[config.mk]
export PLATFORM = asap7
export DESIGN_NAME = scmp_microcode_seq_flat
export DESIGN_NICKNAME = d
export VERILOG_FILES = /design/src/rtl/scmp_microcode_seq_pkg.sv /design/src/rtl/scmp_microcode_seq_if.sv /design/src/rtl/scmp_microcode_seq_dly_counter.sv /design/src/rtl/scmp_microcode_seq.sv /design/src/flat_wrapper.sv
export SDC_FILE = /design/constraint.sdc
export NUM_CORES = 1
export LEC_CHECK = 0
export BUFFER_PORTS_ARGS = -buffer_cell BUFx2_ASAP7_75t_R
export CORE_ASPECT_RATIO = 1.2
export CORE_MARGIN = 2
export CORE_UTILIZATION = 49
export CORNER = BC
export DETAILED_ROUTE_END_ITERATION = 6
export GPL_ROUTABILITY_DRIVEN = 1
export GPL_TIMING_DRIVEN = 0
export HOLD_SLACK_MARGIN = 10.0
export PLACE_DENSITY = 0.84
export SYNTH_ARGS = -nofsm -noshare
export SYNTH_HDL_FRONTEND = slang
export SYNTH_SLANG_ARGS = --single-unit
[constraint.sdc]
# times in ps, capacitances in fF
create_clock -name clk -period 220 [get_ports clk]
set_input_delay 11 -clock clk [delete_from_list [all_inputs] [get_ports clk]]
set_output_delay 11 -clock clk [all_outputs]
set_load 2 [all_outputs]
[src/rtl/scmp_microcode_seq_pkg.sv]
// Shared types and constants for the SC/MP microcode sequencer: next-address
// modes, branch conditions, microcode address type and entry-point labels.
package scmp_microcode_pak;

  localparam int UPC_W = 7;
  localparam int DLY_W = 18;

  typedef logic [UPC_W-1:0] NEXTPC_t;

  typedef enum logic [2:0] {
    NXT_NEXT   = 3'd0,
    NXT_JMP    = 3'd1,
    NXT_COND   = 3'd2,
    NXT_DECODE = 3'd3,
    NXT_FETCH  = 3'd4,
    NXT_HALT   = 3'd5,
    NXT_DLY    = 3'd6
  } NXT_t;

  typedef enum logic [1:0] {
    COND_ALWAYS = 2'd0,
    COND_Z      = 2'd1,
    COND_NZ     = 2'd2,
    COND_POS    = 2'd3
  } COND_t;

  localparam NEXTPC_t UCLBL_FETCH  = 7'h08;
  localparam NEXTPC_t UCLBL_DECODE = 7'h09;
  localparam NEXTPC_t UCLBL_DLY    = 7'h70;
  localparam NEXTPC_t UCLBL_HALT   = 7'h7C;

  function automatic logic cond_met(input COND_t sel, input logic flag_z, input logic flag_ac7);
    logic met;
    unique case (sel)
      COND_ALWAYS: met = 1'b1;
      COND_Z:      met = flag_z;
      COND_NZ:     met = !flag_z;
      COND_POS:    met = !flag_ac7;
      default:     met = 1'b0;
    endcase
    return met;
  endfunction

endpackage

[src/rtl/scmp_microcode_seq_if.sv]
// Microword/status bundle between the microcode ROM + datapath and the sequencer.
interface scmp_microcode_seq_if;
  import scmp_microcode_pak::*;

  NEXTPC_t           op_pc;
  NXT_t              uc_nxt;
  NEXTPC_t           uc_jmp;
  COND_t             uc_cond;
  logic              uc_mem;
  logic              uc_dly_ld;
  logic [DLY_W-1:0]  dly_val;
  logic              mem_ack;
  logic              flag_z;
  logic              flag_ac7;
  logic              cont;
  NEXTPC_t           upc;
  logic              halted;
  logic              dly_busy;
  logic              decode_stb;

  modport master (
    input  op_pc, uc_nxt, uc_jmp, uc_cond, uc_mem, uc_dly_ld, dly_val,
           mem_ack, flag_z, flag_ac7, cont,
    output upc, halted, dly_busy, decode_stb
  );

  modport slave (
    output op_pc, uc_nxt, uc_jmp, uc_cond, uc_mem, uc_dly_ld, dly_val,
           mem_ack, flag_z, flag_ac7, cont,
    input  upc, halted, dly_busy, decode_stb
  );

endinterface

[src/rtl/scmp_microcode_seq_dly_counter.sv]
// Down-counter for the DLY instruction: load wins over decrement, saturates at 0.
module scmp_dly_counter
  import scmp_microcode_pak::*;
#(
  parameter int W = DLY_W
) (
  input  logic         clk,
  input  logic         rst_n,
  input  logic         load,
  input  logic [W-1:0] load_val,
  input  logic         dec,
  output logic         zero
);

  logic [W-1:0] count;

  // NOTE: state registers use non-blocking (<=) so every flop samples pre-edge values.
  always_ff @(posedge clk or negedge rst_n) begin
    if (!rst_n) begin
      count <= '0;
    end else if (load) begin
      count <= load_val;
    end else if (dec && (count != '0)) begin
      count <= count - W'(1);
    end
  end

  assign zero = (count == '0);

endmodule

[src/rtl/scmp_microcode_seq.sv]
// SC/MP microcode sequencer: owns upc and selects the next microcode address
// each cycle, covering bus stalls, microbranches, HALT wait and DLY countdown.
module scmp_microcode_seq
  import scmp_microcode_pak::*;
(
  input  logic                  clk,
  input  logic                  rst_n,
  scmp_microcode_seq_if.master  bus
);

  NEXTPC_t upc_q;
  NEXTPC_t upc_d;
  NEXTPC_t upc_inc;
  logic    stall;
  logic    dly_ld;
  logic    dly_dec;
  logic    dly_zero;

  assign stall   = bus.uc_mem && !bus.mem_ack;
  assign upc_inc = upc_q + NEXTPC_t'(1);

  // NOTE: every always_comb output gets a default first so no path can infer a latch.
  always_comb begin
    upc_d   = upc_q;
    dly_ld  = 1'b0;
    dly_dec = 1'b0;
    if (!stall) begin
      dly_ld = bus.uc_dly_ld;
      case (bus.uc_nxt)
        NXT_NEXT:   upc_d = upc_inc;
        NXT_JMP:    upc_d = bus.uc_jmp;
        NXT_COND:   upc_d = cond_met(bus.uc_cond, bus.flag_z, bus.flag_ac7) ? bus.uc_jmp : upc_inc;
        NXT_DECODE: upc_d = bus.op_pc;
        NXT_HALT:   upc_d = bus.cont ? UCLBL_FETCH : upc_q;
        NXT_DLY: begin
          // A load in the DLY step itself holds here; the countdown begins next cycle.
          if (bus.uc_dly_ld) begin
            upc_d = upc_q;
          end else if (!dly_zero) begin
            dly_dec = 1'b1;
          end else begin
            upc_d = upc_inc;
          end
        end
        default:    upc_d = UCLBL_FETCH;
      endcase
    end
  end

  always_ff @(posedge clk or negedge rst_n) begin
    if (!rst_n) begin
      upc_q <= UCLBL_FETCH;
    end else begin
      upc_q <= upc_d;
    end
  end

  scmp_dly_counter #(.W(DLY_W)) u_dly (
    .clk      (clk),
    .rst_n    (rst_n),
    .load     (dly_ld),
    .load_val (bus.dly_val),
    .dec      (dly_dec),
    .zero     (dly_zero)
  );

  assign bus.upc        = upc_q;
  assign bus.halted     = rst_n && (bus.uc_nxt == NXT_HALT);
  assign bus.decode_stb = rst_n && (bus.uc_nxt == NXT_DECODE) && !stall;
  assign bus.dly_busy   = !dly_zero;

endmodule

[src/flat_wrapper.sv]
// flat-port wrapper written by rule: the top's interface ports become plain ports
module scmp_microcode_seq_flat import scmp_microcode_pak::*;
  (clk, rst_n, bus_op_pc, bus_uc_nxt, bus_uc_jmp, bus_uc_cond, bus_uc_mem, bus_uc_dly_ld, bus_dly_val, bus_mem_ack, bus_flag_z, bus_flag_ac7, bus_cont, bus_upc, bus_halted, bus_dly_busy, bus_decode_stb);
  scmp_microcode_seq_if bus_i ();
  input  logic clk;
  input  logic rst_n;
  input wire logic [$bits(bus_i.op_pc)-1:0] bus_op_pc;
  input wire logic [$bits(bus_i.uc_nxt)-1:0] bus_uc_nxt;
  input wire logic [$bits(bus_i.uc_jmp)-1:0] bus_uc_jmp;
  input wire logic [$bits(bus_i.uc_cond)-1:0] bus_uc_cond;
  input wire logic [$bits(bus_i.uc_mem)-1:0] bus_uc_mem;
  input wire logic [$bits(bus_i.uc_dly_ld)-1:0] bus_uc_dly_ld;
  input wire logic [$bits(bus_i.dly_val)-1:0] bus_dly_val;
  input wire logic [$bits(bus_i.mem_ack)-1:0] bus_mem_ack;
  input wire logic [$bits(bus_i.flag_z)-1:0] bus_flag_z;
  input wire logic [$bits(bus_i.flag_ac7)-1:0] bus_flag_ac7;
  input wire logic [$bits(bus_i.cont)-1:0] bus_cont;
  output wire logic [$bits(bus_i.upc)-1:0] bus_upc;
  output wire logic [$bits(bus_i.halted)-1:0] bus_halted;
  output wire logic [$bits(bus_i.dly_busy)-1:0] bus_dly_busy;
  output wire logic [$bits(bus_i.decode_stb)-1:0] bus_decode_stb;
  assign bus_i.op_pc = bus_op_pc;
  assign bus_i.uc_nxt = bus_uc_nxt;
  assign bus_i.uc_jmp = bus_uc_jmp;
  assign bus_i.uc_cond = bus_uc_cond;
  assign bus_i.uc_mem = bus_uc_mem;
  assign bus_i.uc_dly_ld = bus_uc_dly_ld;
  assign bus_i.dly_val = bus_dly_val;
  assign bus_i.mem_ack = bus_mem_ack;
  assign bus_i.flag_z = bus_flag_z;
  assign bus_i.flag_ac7 = bus_flag_ac7;
  assign bus_i.cont = bus_cont;
  assign bus_upc = bus_i.upc;
  assign bus_halted = bus_i.halted;
  assign bus_dly_busy = bus_i.dly_busy;
  assign bus_decode_stb = bus_i.decode_stb;
  scmp_microcode_seq u_core (.clk(clk), .rst_n(rst_n), .bus(bus_i));
endmodule
==> metrics.csv, run 1 <==
stage,metric,value,unit
final_layout,fillCellCount,260,
sta,rsz0062_at_grt,no,
clocking,clock_sinks,25,
route,vias_per_cell,6.15,
floorplanning,core,51.6,µm²
sta,period_share,97.7,%
clocking,clockBufferDepth,2,
logic_synthesis,netlist_area,26.2,µm²
route,wl_m3,378,µm
route,wl_m4,89,µm
logic_synthesis,synth_top_flop_cell,DFFASRHQNx1,
global_routing,grt-ovfl-total,0,
placement,dp_hpwl,470,µm
sta,slew-limit-headroom,73.9,%
final_layout,register_area,9.48,µm²
power,seqPwrFrac,36.0,%
logic_synthesis,seq_area_frac_synth,36.1,%
clocking,htreeDepth,1,
run,max_cap_violations,0,
logic_synthesis,post_synth.cell_area_avg,0.133,µm²
placement,post-place-ws,-8.10,ps
logic_synthesis,yosys.cell_count.top_type,AND3x1,
sta,whs,11.5,ps
power,p_total,0.553,mW
clocking,clk_pin_slew,33,ps
setup_path,critPathMaxFanout,6,
logic_synthesis,ys_ff_latch,25,
route,wl_m2,203,µm
final_layout,drive_above_1_share,52.0,%
global_routing,grt_pass1_vias,2423,
sta,postLayoutSetupSlackWorst,4.99,ps
setup_path,cp_num_buf_inv,0,
setup_path,worstPathArrival,239,ps
power,peakVddDrop,4660,µV
power,power.leakage,21.3,nW
route,route.vias.total,2546,
sta,fin_crit,215,ps
placement,gp_congestion,0.543,
setup_path,critical_path.endpoint_type,flop,
setup_path,cp_top_family,simple AND/OR/NAND/NOR gates,
sta,drv_slew,0,
power,netSwitchingPower,0.185,mW
route,final_antenna_net_count,0,
route,wl_per_cell,1.75,µm
clocking,cts_root_buf,BUFx2,
setup_path,crit_path_max_incr_delay,57,ps
setup_path,cp_cell_sequence,"AND2x2, AND5x1, OR4x2, OR3x1, XOR2x1, AO21x1",
logic_synthesis,synth_area_leaders,"DFFASRHQNx1, AND3x1, AO21x1",
power,power_frac_clock,18.7,%
clocking,cts_tree,built,
logic_synthesis,synth_warnings,1,
clocking,numCtsBuffers,3,
final_layout,multiInputGateArea,15.3,µm²
floorplanning,dieArea,128,µm²
sta,finClkSkew,4.75,ps
setup_path,path_class,reg -> reg,
power,p_comb_share,45.4,%
sta,hold_violations,0,
final_layout,layout.nets,402,
global_routing,grt.total_usage,6.75,%
sta,max_freq,4650,MHz
sta,worst_pin_slew,83.7,ps
floorplanning,die_x,10.7,µm
sta,finalSetupViolCount,0,
global_routing,grt_max_degree,26,
final_layout,area_growth,49.5,%
floorplanning,die_h,12.0,µm
power,switching_share,33.4,%
global_routing,grt_pass1_wl,1.14,mm
floorplanning,pin_count,55,
floorplanning,start_util,50.9,%
placement,io_buffers,53,
power,p_int,0.368,mW
logic_synthesis,synth_common_cells,"AND3x1, AO21x1, DFFASRHQNx1",
logic_synthesis,yosysTopAreaCell,DFFASRHQNx1,
setup_path,cp-start-kind,flop,
route,wl,724,µm
floorplanning,placementRows,29,
placement,place_inst,332,
final_layout,diodes,0,
setup_path,crit_required,244,ps
route,drt_iter0_markers,50,
status,outcome,completed,
final_layout,layout.cells.non_filler,414,
logic_synthesis,ys_types,35,
power,power_density,14100,nW/µm²
min_path,hold_class,in -> reg,
logic_synthesis,synth_cells,197,
logic_synthesis,synthArstFlopShare,100,%
clocking,insertion_delay,38,ps
logic_synthesis,synth_top_area_share,36.1,%
route,drc,0,
route,firstDrtPassIters,4,
setup_path,slowest_stage,DFFASRHQNx1,
## per-stage QoR
stage | utilization (%) | setup TNS, ps | instance area [µm²]
after floorplan | - | 0 | 27.3
after global placement | 63.7 | -42.4 | 32.8
after detailed placement | 63.7 | -47.3 | 32.8
after CTS | 75.2 | 0 | 38.8
after global routing | 76.1 | 0 | 39.2
final | 76.1 | 0 | 39.2
## tightest hold or removal path, stage by stage
cell    delay [ps]
BUFx2           10
BUFx2           12
AO32x1          13
OA22x2          17
## registers in the layout, summed over array words and instances, names as in the netlist
register,count
u_core.u_dly.count,18
u_core.bus.upc,7
## kinds of logic after synthesis
logic type / share of synthesized area (%)
AO/OA/AOI/OAI: 19.9
buffers and inverters: 5.67
AND/OR/NAND/NOR: 28.1
flip-flops: 36.1
other: 0.167
XOR/XNOR: 10.1
## path summary, 6_finish.rpt
path,to,slack [ps],cells past startpoint,start
min in group asynchronous,u_core.u_dly.count[4],16,4,rst_n
max reg2reg,u_core.u_dly.count[10],5,6,u_core.u_dly.count[16]
min,u_core.bus.upc[4],11,4,bus_op_pc[4]
max,u_core.u_dly.count[10],5,6,u_core.u_dly.count[16]
max in group asynchronous,u_core.bus.upc[3],155,4,rst_n
min reg2reg,u_core.bus.upc[6],53,2,u_core.bus.upc[6]
## timing repair
action | 4_1_cts | 5_1_grt
hold buffers | 62 | 1
setup buffers | 11 | 4
hold endpoints to repair | 50 | 1
endpoints found under the setup margin | 14 | 7
pin swaps | 1 | 1
gates resized for setup | 0 | 2
## final cells by class
| cell class | instances | share of cell area [%] |
|---|---|---|
| tie cells | 25 | 2.79 |
| flip-flops and latches | 25 | 24.2 |
| repair buffers | 131 | 24.9 |
| clock buffers | 4 | 1.15 |
| multi-input cells | 143 | 38.9 |
| inverters | 22 | 2.53 |
| well taps | 58 | 4.31 |
| plain buffers | 6 | 1.30 |
## metal layers
metal / vias up / GRT usage [%] / share of wire [%]
M5: 0 / 3.14 / 7.2
M1: 988 / - / -
M4: 39 / 1.88 / 12
M3: 200 / 14.7 / 52
M2: 1319 / 12.9 / 28
M6: 0 / 0 / 0
M7: - / 0 / 0
## power by group through the flow
stage	sequential [mW]	combinational, mW	clock [mW]
global placement	0.211	0.187	0
finish	0.199	0.251	0.103
detailed placement	0.211	0.188	0
floorplan	0.207	0.144	0
global route	0.201	0.261	0.108
CTS	0.200	0.239	0.102
## cell usage in the layout, fill, tap and decap left out, types with 2 or more instances in the layout
cell type / instances
XNOR2x2: 9
BUFx3: 15
OR3x1: 4
AO21x1: 25
AND2x2: 9
BUFx2: 124
AND4x1: 7
INVx2: 2
AO32x1: 4
AND3x1: 33
OA22x2: 2
INVx1: 20
OR4x1: 2
NAND2x1: 6
XOR2x2: 2
AO222x2: 2
AND4x2: 4
XNOR2x1: 4
NOR2x1: 7
TIEHIx1: 25
AOI21x1: 2
OA21x2: 6
DFFASRHQNx1: 25
AO22x2: 2
OAI21x1: 3
(Power assumes the default switching activity.)
==> run 2: changes to the inputs <==
--- a/config.mk
+++ b/config.mk
@@ -6,15 +6,18 @@
 export NUM_CORES = 1
 export LEC_CHECK = 0
 export BUFFER_PORTS_ARGS = -buffer_cell BUFx2_ASAP7_75t_R
+export CELL_PAD_IN_SITES_DETAIL_PLACEMENT = 0
+export CELL_PAD_IN_SITES_GLOBAL_PLACEMENT = 1
 export CORE_ASPECT_RATIO = 1.2
 export CORE_MARGIN = 2
-export CORE_UTILIZATION = 49
+export CORE_UTILIZATION = 38
 export CORNER = BC
 export DETAILED_ROUTE_END_ITERATION = 6
 export GPL_ROUTABILITY_DRIVEN = 1
 export GPL_TIMING_DRIVEN = 0
 export HOLD_SLACK_MARGIN = 10.0
 export PLACE_DENSITY = 0.84
+export REMOVE_ABC_BUFFERS = 1
 export SYNTH_ARGS = -nofsm -noshare
 export SYNTH_HDL_FRONTEND = slang
 export SYNTH_SLANG_ARGS = --single-unit
==> run 2 against run 1 <==
  * Routed wire length decreased by 6.8%
  * Cell count is 2.9% higher
  * Sequential power about the same
  * Power shrank 5.0%
  * Critical endpoint is now u_core.bus.upc[5]
==> metrics.csv, run 2 (synthesis gave the netlist of run 1 again) <==
stage,metric,value,unit,change
setup_path,critPathMaxFanout,7,,was 6
placement,gp_congestion,0.515,,was 0.543
sta,tns,0,ps,unchanged
final_layout,layout.nets,406,,was 402
clocking,clockBufferDepth,2,,unchanged
setup_path,worstPathArrival,252,ps,was 239 ps
setup_path,cp_cell_sequence,"AND4x2, AND4x2, NOR2x1, OR4x2, AO21x1, AO22x2",,"was AND2x2, AND5x1, OR4x2, OR3x1, XOR2x1, AO21x1"
setup_path,cp_top_family,simple AND/OR/NAND/NOR gates,,unchanged
min_path,holdPathStages,4,,unchanged
sta,finalSetupViolCount,0,,unchanged
power,p_int,0.338,mW,was 0.368 mW
clocking,cts_tree,built,,unchanged
status,outcome,completed,,unchanged
final_layout,mostFrequentLayoutCell,BUFx2,,unchanged
setup_path,crit_start,u_core.u_dly.count[2],,was u_core.u_dly.count[16]
global_routing,grt_max_degree,26,,unchanged
final_layout,drive_above_1_share,52.2,%,was 52.0%
placement,dp_hpwl,467,µm,was 470 µm
placement,post-place-ws,-20.0,ps,was -8.10 ps
global_routing,grt_pass1_wl,1.06,mm,was 1.14 mm
final_layout,register_area,9.48,µm²,unchanged
setup_path,critical_path.endpoint_type,flop,,unchanged
sta,hold_violations,0,,unchanged
route,drc,0,,unchanged
placement,io_buffers,54,,was 53
final_layout,multiInputGateArea,15.4,µm²,was 15.3 µm²
setup_path,crit_path_max_incr_delay,49,ps,was 57 ps
sta,worst_pin_slew,128,ps,was 83.7 ps
setup_path,path_common_cell,AND4x2,,
final_layout,final_cell_mix,"BUFx2, AND3x1, AO21x1, DFFASRHQNx1, TIEHIx1",,unchanged
setup_path,reg2reg_slack,6,ps,was 5 ps
min_path,min_to,u_core.bus.upc[4],,unchanged
floorplanning,dieArea,152,µm²,was 128 µm²
route,drt_iter0_markers,32,,was 50
sta,slew-limit-headroom,60.0,%,was 73.9%
global_routing,grt.total_usage,5.25,%,was 6.75%
setup_path,r2r_cells,6,,unchanged
floorplanning,core,66.9,µm²,was 51.6 µm²
setup_path,slowest_stage,DFFASRHQNx1,,unchanged
sta,rsz0062_at_grt,yes,,was no
floorplanning,pin_count,55,,unchanged
power,power_frac_clock,15.4,%,was 18.7%
final_layout,area_growth,50.7,%,was 49.5%
power,netSwitchingPower,0.187,mW,was 0.185 mW
route,vias_per_cell,5.95,,was 6.15
final_layout,fillCellCount,394,,was 260
power,seqPwrFrac,38.2,%,was 36.0%
sta,postLayoutSetupSlackWorst,5.86,ps,was 4.99 ps
power,power.leakage,21.3,nW,about the same
final_layout,final_core_util,59.1,%,was 76.1%
sta,drv_slew,0,,unchanged
route,wl,675,µm,was 724 µm
clocking,cts_root_buf,BUFx2,,unchanged
floorplanning,die_h,13.1,µm,was 12.0 µm
run,max_cap_violations,0,,unchanged
route,wl_per_cell,1.58,µm,was 1.75 µm
sta,finClkSkew,4.25,ps,was 4.75 ps
clocking,clock_sinks,25,,unchanged
floorplanning,start_util,39.2,%,was 50.9%
min_path,hold_class,in -> reg,,unchanged
min_path,min_from,bus_uc_jmp[4],,was bus_op_pc[4]
power,p_comb_share,46.3,%,was 45.4%
setup_path,crit_required,258,ps,was 244 ps
sta,period_share,97.3,%,was 97.7%
setup_path,path_class,reg -> reg,,unchanged
final_layout,diodes,0,,unchanged
clocking,numCtsBuffers,3,,unchanged
floorplanning,die_x,11.6,µm,was 10.7 µm
power,peakVddDrop,3350,µV,was 4660 µV
final_layout,largest_register_ff_count,18,,unchanged
power,power_density,13300,nW/µm²,was 14100 nW/µm²
global_routing,grt-ovfl-total,0,,unchanged
global_routing,grt_pass1_vias,2383,,was 2423
setup_path,crit_cells,6,,unchanged
final_layout,regMostFlops,u_core.u_dly.count,,unchanged
sta,fin_crit,214,ps,was 215 ps
route,firstDrtPassIters,2,,was 4
clocking,clk_pin_slew,35,ps,was 33 ps
route,route.vias.total,2536,,was 2546
setup_path,reg2reg_to,u_core.bus.upc[5],,was u_core.u_dly.count[10]
setup_path,timing.rr.start,u_core.u_dly.count[2],,was u_core.u_dly.count[16]
sta,max_freq,4670,MHz,was 4650 MHz
floorplanning,placementRows,33,,was 29
clocking,htreeDepth,1,,unchanged
clocking,insertion_delay,39,ps,was 38 ps
setup_path,cp-start-kind,flop,,unchanged
route,final_antenna_net_count,0,,unchanged
setup_path,cp_num_buf_inv,0,,unchanged
power,switching_share,35.7,%,was 33.4%
## run 2: cell types whose count changed in the layout (fill, tap and decap cells not counted), sizes merged
cell | previous run | this run
BUF | 141 | 143
INV | 22 | 23
OR4 | 3 | 4
## run 2: worst max path at each step
stage / endpoint / slack (ps)
floorplan: u_core.bus.upc[2] / -4
global placement: u_core.bus.upc[4] / -21
detailed placement: u_core.bus.upc[4] / -20
CTS: u_core.bus.upc[4] / 0.6
global route: u_core.u_dly.count[1] / -0.2
finish: u_core.bus.upc[5] / 6
## run 2: final cells by class
type | instances | area share (%)
Clock buffer | 3 | 0.553
Clock inverter | 1 | 0.221
Inverter | 22 | 2.54
Multi-Input combinational cell | 144 | 38.8
Sequential cell | 25 | 24.0
Tap cell | 66 | 4.87
Tie cell | 25 | 2.77
Timing Repair Buffer | 140 | 26.3
## run 2: through the flow
stage          instance area (µm²)  total power, mW  hold slack (ps)  std cells
2_1_floorplan                 26.8            0.346            -14.8        215
3_3_place_gp                  32.6            0.395             25.4        335
3_5_place_dp                  32.6            0.397             25.6        335
4_1_cts                       39.0            0.518             10.1        420
5_1_grt                       39.5            0.543             10.7        426
6_report                      39.5            0.525             11.3        426
## run 2: repair_timing
action,CTS,global route
pin swaps,0,3
hold buffers,73,1
hold endpoints to repair,50,1
cloned,0,1
resized for setup,2,1
endpoints found under the setup margin,12,9
setup buffers,8,4
## run 2: worst register-to-register path: stages (launching register included)
cell and delay (ps):
DFFASRHQNx1 49, AND4x2 36, AND4x2 32, NOR2x1 12, OR4x2 41, AO21x1 23, AO22x2 21
## run 2: per-layer routing
metal	wire (µm)	vias to the layer above	track usage, %
M2	235	1317	10.7
M5	55	0	2.89
M7	0	-	0
M3	323	172	10.8
M6	0	0	0
M1	-	1001	-
M4	60	46	1.23
## run 2: power groups by stage
stage	logic, mW	clock network, mW	registers [mW]
after CTS	0.235	0.0819	0.201
final	0.243	0.0810	0.201
after detailed placement	0.186	0	0.211
after global routing	0.254	0.0862	0.203
after floorplan	0.138	0	0.207
after global placement	0.184	0	0.211
